===== config.mk =====
export PLATFORM = ihp-sg13g2
export DESIGN_NAME = aes_ui_sequencer
export DESIGN_NICKNAME = d
export VERILOG_FILES = /design/src/rtl/aes_ui_pkg.sv /design/src/rtl/aes_ui_sequencer_release_detect.sv /design/src/rtl/aes_ui_sequencer.sv
export SDC_FILE = /design/constraint.sdc
export NUM_CORES = 1
export LEC_CHECK = 0
export ABC_AREA = 1
export BUFFER_PORTS_ARGS = -buffer_cell sg13g2_buf_4
export CORE_UTILIZATION = 40
export CTS_CLUSTER_DIAMETER = 100
export DETAILED_ROUTE_END_ITERATION = 10
export GPL_TIMING_DRIVEN = 0
export PLACE_DENSITY_LB_ADDON = 0.12
export SLEW_MARGIN = 10
export SYNTH_ARGS = -nofsm -noshare
export SYNTH_HDL_FRONTEND = slang
export SYNTH_HIERARCHICAL = 1
export SYNTH_SLANG_ARGS = --single-unit

===== constraint.sdc =====
create_clock -name clkin -period 1.41 [get_ports clkin]
set_input_delay 0.0705 -clock clkin [delete_from_list [all_inputs] [get_ports clkin]]
set_output_delay 0.0705 -clock clkin [all_outputs]
set_load 0.05 [all_outputs]

===== src/rtl/aes_ui_pkg.sv =====
// rtl/aes_ui_pkg.sv - shared states, display selects and phase LED codes for the AES UI sequencer
package aes_ui_pkg;

    typedef enum logic [2:0] {
        LD_PT,
        LD_KEY,
        START,
        WAIT,
        SHOW,
        ERR
    } state_t;

    localparam logic [1:0] DSEL_PT  = 2'd0;
    localparam logic [1:0] DSEL_KEY = 2'd1;
    localparam logic [1:0] DSEL_CT  = 2'd2;

    localparam logic [3:0] LED_LD_PT  = 4'b0001;
    localparam logic [3:0] LED_LD_KEY = 4'b0010;
    localparam logic [3:0] LED_RUN    = 4'b0100;
    localparam logic [3:0] LED_SHOW   = 4'b1000;
    localparam logic [3:0] LED_ERR    = 4'b1111;

    function automatic logic [3:0] led_of(input state_t s);
        case (s)
            LD_PT:       led_of = LED_LD_PT;
            LD_KEY:      led_of = LED_LD_KEY;
            START, WAIT: led_of = LED_RUN;
            SHOW:        led_of = LED_SHOW;
            ERR:         led_of = LED_ERR;
            default:     led_of = LED_LD_PT;
        endcase
    endfunction

    // Up-button rotation order CT -> PT -> KEY -> CT; the unused code falls back to PT.
    function automatic logic [1:0] dsel_next(input logic [1:0] s);
        case (s)
            DSEL_CT:  dsel_next = DSEL_PT;
            DSEL_PT:  dsel_next = DSEL_KEY;
            DSEL_KEY: dsel_next = DSEL_CT;
            default:  dsel_next = DSEL_PT;
        endcase
    endfunction

endpackage


===== src/rtl/aes_ui_sequencer_release_detect.sv =====
// rtl/aes_ui_sequencer_release_detect.sv - falling-edge (button release) detector
module release_detect (
    input  logic clkin,
    input  logic rstn,
    input  logic in,
    output logic rel
);

    logic in_q;

    // Cleared on reset so a button held through reset never yields a release.
    always_ff @(posedge clkin or negedge rstn) begin
        if (!rstn) in_q <= 1'b0;
        else       in_q <= in;
    end

    assign rel = in_q & ~in;

endmodule


===== src/rtl/aes_ui_sequencer.sv =====
// rtl/aes_ui_sequencer.sv - button-driven capture/launch/display sequencer for the 16-bit AES core
module aes_ui_sequencer
    import aes_ui_pkg::*;
#(
    parameter int TIMEOUT = 1024
) (
    input  logic        clkin,
    input  logic        rstn,
    input  logic        btn_c,
    input  logic        btn_u,
    input  logic [15:0] sw,
    input  logic        aes_done,
    input  logic [15:0] aes_ct,
    output logic        aes_start,
    output logic [15:0] pt_out,
    output logic [15:0] key_out,
    output logic [15:0] disp_data,
    output logic [1:0]  disp_sel,
    output logic [3:0]  state_led,
    output logic        busy,
    output logic        err
);

    localparam int CW = $clog2(TIMEOUT);
    localparam logic [CW-1:0] CNT_MAX = CW'(TIMEOUT - 1);

    state_t        state, state_d;
    logic [15:0]   ct_reg, ct_d, pt_d, key_d;
    logic [1:0]    sel_d;
    logic [CW-1:0] cnt, cnt_d;
    logic          rel_c, rel_u;

    release_detect u_rel_c (.clkin(clkin), .rstn(rstn), .in(btn_c), .rel(rel_c));
    release_detect u_rel_u (.clkin(clkin), .rstn(rstn), .in(btn_u), .rel(rel_u));

    always_ff @(posedge clkin or negedge rstn) begin
        if (!rstn) begin
            state     <= LD_PT;
            pt_out    <= '0;
            key_out   <= '0;
            ct_reg    <= '0;
            disp_sel  <= DSEL_PT;
            cnt       <= '0;
            aes_start <= 1'b0;
            busy      <= 1'b0;
            err       <= 1'b0;
            state_led <= LED_LD_PT;
        end else begin
            state     <= state_d;
            pt_out    <= pt_d;
            key_out   <= key_d;
            ct_reg    <= ct_d;
            disp_sel  <= sel_d;
            cnt       <= cnt_d;
            // Status outputs are registered from the next state so they align with it.
            aes_start <= (state_d == START);
            busy      <= (state_d == START) || (state_d == WAIT);
            err       <= (state_d == ERR);
            state_led <= led_of(state_d);
        end
    end

    always_comb begin
        state_d = state;
        pt_d    = pt_out;
        key_d   = key_out;
        ct_d    = ct_reg;
        sel_d   = disp_sel;
        cnt_d   = cnt;
        case (state)
            LD_PT: if (rel_c) begin
                pt_d    = sw;
                state_d = LD_KEY;
            end
            LD_KEY: if (rel_c) begin
                key_d   = sw;
                state_d = START;
            end
            START: begin
                cnt_d   = '0;
                state_d = WAIT;
            end
            WAIT: begin
                if (cnt != CNT_MAX) cnt_d = cnt + 1'b1;
                // Completion takes priority over a timeout in the same cycle.
                if (aes_done) begin
                    ct_d    = aes_ct;
                    sel_d   = DSEL_CT;
                    state_d = SHOW;
                end else if (cnt == CNT_MAX) begin
                    state_d = ERR;
                end
            end
            SHOW: begin
                if (rel_c) begin
                    sel_d   = DSEL_PT;
                    state_d = LD_PT;
                end else if (rel_u) begin
                    sel_d = dsel_next(disp_sel);
                end
            end
            ERR: if (rel_c) begin
                sel_d   = DSEL_PT;
                state_d = LD_PT;
            end
            default: state_d = LD_PT;
        endcase
    end

    always_comb begin
        case (state)
            LD_PT, LD_KEY: disp_data = sw;
            SHOW: begin
                case (disp_sel)
                    DSEL_PT:  disp_data = pt_out;
                    DSEL_KEY: disp_data = key_out;
                    default:  disp_data = ct_reg;
                endcase
            end
            default: disp_data = ct_reg;
        endcase
    end

endmodule


* Yosys cells after proc, flatten, opt, wreduce, memory -nomap -nowiden
Cells that the tools add are included. W data, S select, Z words.
Operators by class: add/sub/neg operators 1, eq/ne operators 17, mux-type cells 17, bitwise logic cells 4, reduce and logical (&&, ||, !) cells 13
Operators with widths (count):
- $pmux W16 S2 | 2
- $pmux W10 S2 | 1
- $pmux W4 S4 | 1
- $mux W3 | 5
- $pmux W3 S5 | 1
- $eq A3 B2 Y1 const B | 4
- $eq A3 B3 Y1 const B | 4
- $add A10 B1 Y10 const B | 1
- $eq A10 B10 Y1 const B | 1
- $mux W10 | 1
- $ne A10 B10 Y1 const B | 1
- $mux W2 | 4
- $reduce_and A2 Y1 | 4
- $eq A3 B1 Y1 const B | 2
- $ne A2 B2 Y1 const B | 3
- $pmux W2 S3 | 1
- $reduce_or A2 Y1 | 3
- $pmux W2 S2 | 1
- $reduce_and A4 Y1 | 1
- $logic_not A3 Y1 | 1
- $ne A3 B3 Y1 const B | 1
- $reduce_bool A3 Y1 | 1
- $and A1 B1 Y1 | 2
- $eq A2 B1 Y1 const B | 1
- other kinds (4) | 5
Word-level totals: register bits 72, bits of input ports 37, output and inout bits 57

* Depth between registers and ports, before layout
Gate-level depths: netlist of the first run.
depth in word-level cells 7, gate-level depth with buffers 9, gate-level depth less buffers 9

* Cells and area by module
Netlist of the first run, hierarchy kept.
By module, submodules not included:
- aes_ui_sequencer | times used 1, cells each 353, area an instance 5825.4 sq um, sequential area each 3331.2 sq um
- release_detect | times used 2, cells each 3, area an instance 67.1 sq um, sequential area each 49.0 sq um

* Least setup slack after synthesis of the first run
No wires, ideal clock.
kind register -> register, start register busy (netlist name), end register ct_reg[10], arrival time 1212 ps, setup slack 76 ps, stages on the path, launching flop included 7, path through dfrbpq_1 nor2b_1 nand2_2 nor2b_1 buf_4 buf_2 mux2_1
RTL lines:
- to (signal assigned) | RTL line aes_ui_sequencer.sv:52 | ct_reg <= ct_d;
- to (decl) | RTL line aes_ui_sequencer.sv:28 | logic [15:0] ct_reg, ct_d, pt_d, key_d;

* Worst setup path in the final report of the first run
start register cnt[1], end register state_led[0]
Between the ends: longest elaborated chain between the ends 7, elaborated cells between the ends (all ways) 11, classes of those cells eq/ne: 6; mux: 4; reduce/logical: 1
Ends and longest elaborated chain:
- from (decl) | RTL line aes_ui_sequencer.sv:30 | logic [CW-1:0] cnt, cnt_d;
- from (signal assigned) | RTL line aes_ui_sequencer.sv:54 | cnt <= cnt_d;
- $eq A10 B10 Y1 * | RTL line aes_ui_sequencer.sv:90 | end else if (cnt == CNT_MAX) begin
- $mux W3 * | RTL line aes_ui_sequencer.sv:90
- $mux W3 * | RTL line aes_ui_sequencer.sv:86 | if (aes_done) begin
- $pmux W3 S5 * | RTL line aes_ui_sequencer.sv:70 | case (state)
- net state_d[2] | RTL line aes_ui_sequencer.sv:27 | state_t state, state_d;
- $eq A3 B2 Y1 | RTL line aes_ui_pkg.sv:24 | case (s)
- $reduce_or A2 Y1 | RTL line aes_ui_pkg.sv:24
- $pmux W4 S4 * | RTL line aes_ui_pkg.sv:24
- to (signal assigned) | RTL line aes_ui_sequencer.sv:59 | state_led <= led_of(state_d);
- to (decl) | RTL line aes_ui_sequencer.sv:19 | output logic [3:0] state_led,
Mark *: on every way through the listed nets, which the timed path passes. The rest lies on a longest branch. A chain may end at the register's enable or synchronous reset.

==> impl_metrics.csv, run 1 <==
group,metric,value,unit
timing,fin_crit,1.36,ns
worst_setup_path,required,1.62,ns
worst_setup_path,cp-start-kind,"flip-flop",
worst_setup_path,max_stage_delay,0.20,ns
finish,regArea,3440,µm²
finish,multi_input_area,2280,µm²
timing,skew,0.00653,ns
clocking,insertion_delay,0.33,ns
hold_path,hold_end,"busy",
pwr,p_leak,0.409,µW
worst_setup_path,r2r_end,"state_led[0]",
routing,finalWirelength,15300,µm
routing,drt-initial-drc-count,164,
finish,mostFrequentLayoutCells,"buf_4, nand2_1, dfrbpq_1",
worst_setup_path,critPathCaptureType,"flip-flop",
finish,drive_above_1_share,0.294,
finish,fin_nets,597,
clocking,cts_sinks,70,
global_routing,grt_max_degree,17,
run,maxCapViolations,0,
clocking,clockRootBuffer,"buf_4",
worst_setup_path,r2r-start,"cnt[1]",
yosys,syn-cell-area,5960,µm²
worst_setup_path,reg2reg_depth,10,
routing,routed.top_layer,"Metal5",
floorplanning,rows,31,
timing,timing.hold.ws,0.0395,ns
yosys,yosys_warnings,5,
worst_setup_path,cp_cell_sequence,"nand2_2 -> nor3_2 -> nand4_1 -> buf_2 -> nor3_2 -> nand3_1 -> buf_2 -> nand2_2 -> nor2b_2 -> nor2_1",
floorplanning,die-area,24700,µm²
floorplanning,die_width,157,µm
clocking,htree_levels,4,
clocking,numCtsBuffers,17,
timing,drv_fanout,1,
timing,hold_viol_final,0,
timing,finalWorstSetupSlack,0.0520,ns
place,place_ws,-0.478,ns
timing,slew-limit-headroom,0.898,
finish,area_delta_synth_final,51.9,%
global_routing,antenna_found_initial,0,
worst_setup_path,crit_path_top_delay_cell,"dfrbpq_2",
finish,antennaDiodeCount,0,
routing,vias,3220,
routing,drc,0,
global_routing,grt_pass1_vias,3415,
yosys,syn_nets,396,
worst_setup_path,path_max_fanout,4,
worst_setup_path,reg2reg_slack,0.05,ns
clocking,cts_tree,"built",
hold_path,hold_depth,4,
yosys,synthDistinctLibCells,23,
worst_setup_path,arrival,1.57,ns
timing,worst_pin_slew,0.255,ns
outcome,status,"complete, but fails checks",
hold_path,hp-class,"in2reg",
routing,avgRoutedWirePerCell,26.9,µm
timing,rsz0062_at_grt,"yes",
clocking,clk_path_buf_depth,2,
yosys,synth-seq-cells,70,
floorplanning,start_util,0.419,
yosys,synth_area_per_cell,16.6,µm²
timing,finalSetupViolCount,0,
global_routing,grt_pass1_wl,23500,µm
routing,drtPass1Iterations,4,
pwr,powerDensity,1050,nW/µm²
routing,wl_metal4,363,µm
floorplanning,nWellTaps,0,
clocking,clk_pin_slew_worst_paths,0.03,ns
yosys,syn_inst,359,
place,dpl.hpwl,11200,µm
pwr,vdd_ir_drop_max,23800,µV
outcome,violations,"fanout limit",
timing,fmax,736,MHz
place,gp_congestion,0.512,
finish,fillCellCount,698,
finish,final_common_cell,"buf_4",
routing,vias_per_cell,5.67,
routing,wl_metal2,8100,µm
timing,slew_violations,0,
place,port_buffers,93,
routing,wl_metal3,6800,µm
floorplanning,core,14200,µm²
routing,ant_nets,0,
floorplanning,pin_count,94,
yosys,ys_seq_area_frac,0.575,
global_routing,overflow,0,
hold_path,min_from,"aes_done",
worst_setup_path,path_class,"reg2reg",
timing,finalCritPeriodShare,0.963,
floorplanning,die_y,157,µm
global_routing,grt_util_all_layers,0.0862,
==> metal layers <==
metal / vias up / GRT usage
Metal1: 1659 / -
Metal2: 1487 / 0.211
Metal3: 72 / 0.141
Metal4: 2 / 0
Metal5: - / 0
==> per-stage QoR <==
stage / instances / TNS (ns) / area (µm²) / power [µW] / util
6_report: 568 / 0 / 9060 / 9520 / 0.636
5_1_grt: 568 / -0.154 / 9060 / 9960 / 0.636
4_1_cts: 556 / 0 / 8730 / 9300 / 0.614
3_5_place_dp: 479 / -6.12 / 7510 / 7650 / 0.527
3_3_place_gp: 452 / -0.587 / 7310 / 7540 / 0.514
2_1_floorplan: 359 / 0 / 5960 / 6200 / -
==> cell type report <==
class	instances	share of cell area
clock buffers	17	0.0433
plain buffers	14	0.0192
flip-flops and latches	70	0.380
inverters	35	0.0216
clock inverters	10	0.00601
repair buffers	182	0.278
multi-input cells	240	0.252
==> logic make-up after synthesis <==
| kind of cell | synth area share |
|---|---|
| muxes | 0.0487 |
| AOI/OAI and AO/OA | 0.116 |
| DFF | 0.575 |
| and+or+nand+nor | 0.207 |
| xor gates and xnor gates | 0.00244 |
| buffers and inverters | 0.0511 |
==> worst max-delay path by stage <==
stage                     slack (ns)            end  startpoint  depth (start not counted)
after floorplan                 0.08     ct_reg[10]        busy                          6
after global placement         -0.08   disp_data[5]        busy                          6
after detailed placement       -0.48     ct_reg[13]        busy                          8
after CTS                      0.004  disp_data[10]    state[2]                          9
after global routing           -0.04   state_led[0]      cnt[1]                         10
final                           0.05   state_led[0]      cnt[1]                         10
==> what timing repair did <==
item                       4_1_cts  5_1_grt
resized for setup               27       41
hold buffers                    34        0
pin swaps                        5        9
setup endpoints to repair       43       45
setup buffers                   16       14
hold endpoints to repair        50        0
==> report_power, final <==
part | internal (µW) | total (µW) | switching [µW]
registers | 3750 | 4110 | 361
logic | 1640 | 3960 | 2320
clock network | 875 | 1440 | 567
total | 6270 | 9520 | 3250
==> cell usage after synthesis <==
master	number	share of area
nor2b_2	1	0.0021
buf_4	1	0.0024
inv_1	33	0.030
xnor2_1	1	0.0024
buf_1	12	0.015
nor3_2	2	0.0055
nand3_1	23	0.035
nand2b_1	16	0.024
dfrbpq_1	70	0.58
nor3_1	1	0.0015
a22oi_1	18	0.033
nor2b_1	4	0.0061
nor2_1	13	0.016
a21oi_1	5	0.0076
nand2_1	82	0.10
inv_2	2	0.0024
a21o_1	1	0.0021
nand4_1	1	0.0018
buf_2	1	0.0015
nor2_2	4	0.0073
nand2_2	4	0.0073
mux2_1	16	0.049
o21ai_1	48	0.073
==> worst max-delay path: cells and delay by family, from the launching register on <==
| family | cells | cell delay (ns) |
|---|---|---|
| flops | 1 | 0.20 |
| buf+inv | 2 | 0.25 |
| simple gates | 8 | 0.79 |
(Power assumes the default switching activity.)
==> run 2, diff against run 1 <==
--- a/config.mk
+++ b/config.mk
@@ -7,6 +7,8 @@
 export LEC_CHECK = 0
 export ABC_AREA = 1
 export BUFFER_PORTS_ARGS = -buffer_cell sg13g2_buf_4
+export CELL_PAD_IN_SITES_DETAIL_PLACEMENT = 0
+export CELL_PAD_IN_SITES_GLOBAL_PLACEMENT = 1
 export CORE_UTILIZATION = 40
 export CTS_CLUSTER_DIAMETER = 100
 export DETAILED_ROUTE_END_ITERATION = 10
==> run 2 against run 1 <==
  * Global-route usage is 0.36 points lower
  * Core utilization fell by 1.4 points
  * Largest cell class unchanged
  * Non-clock buffer count decreased by 8
  * Sequential power barely moved
  * Critical endpoint is now disp_data[13]
  * Via count is 3.0% lower
  * Clock skew shrank 0.0016 ns
  * Power fell by 1.6%
  * The flow still finishes with violations (fanout limit)
==> impl_metrics.csv, run 2 (same netlist as run 1, synthesis figures left out) <==
group,metric,value,unit
outcome,status,"complete, but fails checks",
outcome,violations,"fanout limit",
timing,worst_pin_slew,0.248,ns
floorplanning,die-area,24700,µm²
timing,finalCritPeriodShare,0.948,
routing,drc,0,
pwr,powerDensity,1060,nW/µm²
clocking,clk_path_buf_depth,2,
floorplanning,die_width,157,µm
run,maxCapViolations,0,
global_routing,grt_pass1_wl,22200,µm
finish,final_util,0.622,
timing,drv_fanout,1,
floorplanning,start_util,0.419,
timing,rsz0062_at_grt,"yes",
clocking,cts_sinks,70,
routing,vias_per_cell,5.58,
clocking,cts_tree,"built",
finish,area_delta_synth_final,48.5,%
floorplanning,die_y,157,µm
worst_setup_path,reg2reg_slack,0.08,ns
floorplanning,rows,31,
routing,drtPass1Iterations,4,
floorplanning,core,14200,µm²
place,dpl.hpwl,11200,µm
worst_setup_path,arrival,1.27,ns
timing,finalSetupViolCount,0,
worst_setup_path,required,1.34,ns
worst_setup_path,reg2reg_depth,8,
clocking,clk_pin_slew_worst_paths,0.03,ns
routing,drt-initial-drc-count,237,
floorplanning,nWellTaps,0,
timing,fmax,748,MHz
clocking,insertion_delay,0.34,ns
finish,final_common_cell,"buf_4",
timing,slew-limit-headroom,0.901,
worst_setup_path,max_stage_delay,0.23,ns
floorplanning,pin_count,94,
routing,ant_nets,0,
pwr,vdd_ir_drop_max,19200,µV
pwr,p_leak,0.415,µW
routing,wl_metal3,6700,µm
finish,drive_above_1_share,0.273,
worst_setup_path,cp-start-kind,"flip-flop",
finish,fin_nets,589,
worst_setup_path,critical_path.startpoint,"state[0]",
global_routing,grt_pass1_vias,3258,
timing,hold_viol_final,0,
worst_setup_path,path_class,"reg2out",
clocking,clockRootBuffer,"buf_4",
hold_path,hp-class,"in2reg",
place,port_buffers,93,
finish,antennaDiodeCount,0,
timing,slew_violations,0,
routing,wl_metal2,7680,µm
worst_setup_path,cp_cell_sequence,"nor2_2 -> a21oi_2 -> buf_1 -> buf_4 -> nand2_1 -> nand3_1 -> buf_8",
worst_setup_path,crit_path_top_delay_cell,"dfrbpq_1",
finish,mostFrequentLayoutCells,"buf_4, nand2_1, dfrbpq_1",
global_routing,grt_util_all_layers,0.0826,
global_routing,overflow,0,
clocking,numCtsBuffers,17,
timing,fin_crit,1.34,ns
finish,fillCellCount,719,
routing,avgRoutedWirePerCell,26.6,µm
timing,skew,0.00493,ns
worst_setup_path,r2r_end,"ct_reg[15]",
worst_setup_path,r2r-start,"busy",
routing,wl_metal4,482,µm
timing,tns,0,ns
routing,vias,3123,
worst_setup_path,crit_path_end,"disp_data[13]",
worst_setup_path,path_max_fanout,8,
global_routing,grt_max_degree,17,
global_routing,antenna_found_initial,0,
worst_setup_path,critPathCaptureType,"primary output",
clocking,htree_levels,4,
routing,finalWirelength,14900,µm
place,gp_congestion,0.532,
==> run 2: cell type report <==
type	instances	area, µm²	area share
inverters	35	196	0.0221
clock inverters	10	54.4	0.00615
multi-input cells	240	2260	0.255
clock buffers	17	392	0.0443
flip-flops and latches	70	3440	0.389
plain buffers	14	129	0.0146
repair buffers	174	2380	0.269
==> run 2: metrics by stage <==
step | power (µW) | hold slack, ns | cells | worst slack, ns | cell area (µm²)
after detailed placement | 7630 | 0.169 | 478 | -0.423 | 7500
final | 9360 | 0.0242 | 560 | 0.0734 | 8850
after global placement | 7540 | 0.168 | 452 | -0.109 | 7310
after CTS | 9260 | 0.0171 | 548 | 0.00312 | 8660
after global routing | 9790 | 0.0128 | 560 | -0.0273 | 8850
after floorplan | 6200 | 0.103 | 359 | 0.0762 | 5960
==> run 2: worst min-delay path by stage <==
stage | startpoint | endpoint | slack, ns | cells past startpoint
2_1_floorplan | btn_c | u_rel_c/in_q | 0.10 | 0
3_3_place_gp | btn_u | u_rel_u/in_q | 0.17 | 1
3_5_place_dp | btn_u | u_rel_u/in_q | 0.17 | 1
4_1_cts | aes_done | busy | 0.02 | 4
5_1_grt | aes_done | busy | 0.01 | 4
6_report | aes_done | busy | 0.02 | 4
==> run 2: repair_timing <==
item                                    CTS  global route
gates resized for setup                  26            21
hold endpoints to repair                 50             0
hold buffers                             34             0
setup buffers                             9            13
pin swaps                                 4             9
endpoints found under the setup margin   38            37
==> run 2: where the power goes <==
| group | switching [µW] | internal [µW] |
|---|---|---|
| combinational | 2270 | 1540 |
| sequential | 359 | 3750 |
| clock | 572 | 876 |
| total | 3200 | 6170 |
==> run 2: per-layer routing <==
layer	global-route usage	vias up	part of all wire
Metal1	-	1647	-
Metal2	0.205	1414	0.52
Metal3	0.133	62	0.45
Metal4	0	0	0.032
Metal5	0	-	0
==> run 2: critical path: cells and delay by family (launching register included) <==
kind | cells | cell delay [ns]
compound gates | 1 | 0.08
flops | 1 | 0.23
simple gates | 3 | 0.27
buf+inv | 3 | 0.34
==> run 3, diff against run 2 <==
==> constraint.sdc (replaced) <==
create_clock -name clkin -period 1.7 [get_ports clkin]
set_input_delay 0.085 -clock clkin [delete_from_list [all_inputs] [get_ports clkin]]
set_output_delay 0.085 -clock clkin [all_outputs]
set_load 0.05 [all_outputs]
==> run 3 against run 2 <==
  * The flow still finishes with violations (fanout limit)
  * Critical path depth unchanged
  * Via count decreased by 1.2%
  * Hold slack better by 0.011 ns
  * Flip-flop and latch count unchanged
  * Register-to-register slack improved by 0.09 ns
  * Count of clock-buffer cells in the layout unchanged
  * Routed wire length down 2.6%
==> impl_metrics.csv, run 3 (same netlist as run 1, synthesis figures left out) <==
group,metric,value,unit
global_routing,grt_util_all_layers,0.0814,
finish,stdcell_count,542,
hold_path,hold_end,"busy",
worst_setup_path,critPathCaptureType,"primary output",
timing,fmax,647,MHz
pwr,powerDensity,884,nW/µm²
worst_setup_path,path_max_fanout,8,
worst_setup_path,reg2reg_depth,8,
global_routing,antenna_found_initial,0,
hold_path,min_from,"aes_done",
routing,drtPass1Iterations,4,
floorplanning,die-area,24700,µm²
clocking,clk_path_buf_depth,2,
floorplanning,start_util,0.419,
outcome,violations,"fanout limit",
worst_setup_path,r2r_end,"ct_reg[15]",
finish,final_common_cell,"buf_4",
worst_setup_path,cp-start-kind,"flip-flop",
routing,finalWirelength,14500,µm
clocking,cts_sinks,70,
clocking,insertion_delay,0.34,ns
routing,vias_per_cell,5.69,
global_routing,grt_pass1_wl,21900,µm
timing,slew-limit-headroom,0.900,
place,dpl.hpwl,11200,µm
place,dp.cells,478,
routing,vias,3086,
finish,regArea,3430,µm²
routing,wl_metal3,6630,µm
finish,fillCellCount,743,
routing,drc,0,
floorplanning,die_y,157,µm
worst_setup_path,reg2reg_slack,0.17,ns
run,maxCapViolations,0,
timing,worst_pin_slew,0.251,ns
timing,finalWorstSetupSlack,0.154,ns
timing,fin_crit,1.55,ns
worst_setup_path,crit_path_top_delay_cell,"dfrbpq_1",
hold_path,hold_depth,4,
worst_setup_path,cp_cell_sequence,"nor2_2 -> buf_1 -> buf_2 -> a22oi_1 -> nand2b_1 -> nand3_1 -> buf_4",
pwr,p_leak,0.424,µW
floorplanning,nWellTaps,0,
clocking,htree_levels,4,
outcome,status,"complete, but fails checks",
clocking,numCtsBuffers,17,
place,port_buffers,93,
worst_setup_path,crit_family,"buffers and inverters",
worst_setup_path,critPathBufInv,3,
timing,slew_violations,0,
timing,skew,0.00524,ns
floorplanning,rows,31,
finish,mostFrequentLayoutCells,"buf_4, nand2_1, dfrbpq_1",
global_routing,overflow,0,
routing,drt-initial-drc-count,207,
timing,drv_fanout,1,
worst_setup_path,r2r-start,"busy",
timing,rsz0062_at_grt,"no",
finish,area_delta_synth_final,43.9,%
routing,ant_nets,0,
clocking,clk_pin_slew_worst_paths,0.03,ns
finish,multi_input_area,2250,µm²
worst_setup_path,path_class,"reg2out",
timing,finalCritPeriodShare,0.909,
finish,fin_nets,571,
worst_setup_path,arrival,1.46,ns
floorplanning,core,14200,µm²
clocking,cts_tree,"built",
worst_setup_path,max_stage_delay,0.21,ns
clocking,clockRootBuffer,"buf_4",
worst_setup_path,required,1.62,ns
routing,avgRoutedWirePerCell,26.7,µm
place,place_ws,-0.133,ns
global_routing,grt_max_degree,17,
timing,hold_viol_final,0,
floorplanning,pin_count,94,
timing,finalSetupViolCount,0,
timing,timing.hold.ws,0.0354,ns
finish,antennaDiodeCount,0,
global_routing,grt_pass1_vias,3222,
pwr,vdd_ir_drop_max,17000,µV
floorplanning,die_width,157,µm
place,gp_congestion,0.532,
hold_path,hp-class,"in2reg",
timing,tns,0,ns
routing,wl_metal2,7480,µm
routing,wl_metal4,367,µm
finish,drive_above_1_share,0.255,
==> run 3: changes by cell type in the layout (fill, tap and decap cells not counted), sizes merged <==
cell,change
buf,-18
==> run 3: worst max path at each step <==
stage	from	depth (start not counted)	to
5_1_grt	cnt[0]	9	cnt[5]
3_3_place_gp	busy	6	disp_data[5]
6_report	disp_sel[1]	7	disp_data[7]
3_5_place_dp	busy	8	ct_reg[11]
4_1_cts	disp_sel[0]	7	disp_data[7]
2_1_floorplan	busy	6	ct_reg[10]
==> run 3: report_power, final <==
part	total (µW)	switching, µW	internal [µW]
Clock	1200	468	727
Sequential	3400	297	3100
Combinational	2980	1840	1140
==> run 3: tightest hold or removal path: stages <==
cell,delay [ns]
buf_4,0.07
nor2_1,0.05
nand2_1,0.05
nand2_1,0.08
==> run 3: layer usage <==
metal / global-route usage / vias up / part of all wire
Metal2: 0.200 / 1407 / 0.52
Metal4: 0 / 0 / 0.025
Metal3: 0.133 / 70 / 0.46
Metal5: 0 / - / 0
Metal1: - / 1609 / -
==> run 3: repair_timing <==
item	4_1_cts	5_1_grt
endpoints found under the setup margin	17	16
setup buffers	0	3
resized for setup	8	8
hold buffers	34	0
endpoints found under the hold margin	50	0
==> run 3: cell type report <==
cell class	count	share of cell area
clock buffers	17	0.0457
multi-input cells	240	0.262
flip-flops and latches	70	0.400
inverters	35	0.0226
plain buffers	14	0.0129
repair buffers	156	0.250
clock inverters	10	0.00635
==> run 3: through the flow <==
step | utilization | area, µm² | power, µW
floorplan | - | 5960 | 5140
global placement | 0.514 | 7310 | 6260
detailed placement | 0.527 | 7500 | 6330
CTS | 0.599 | 8520 | 7610
global route | 0.603 | 8580 | 7940
finish | 0.603 | 8580 | 7580
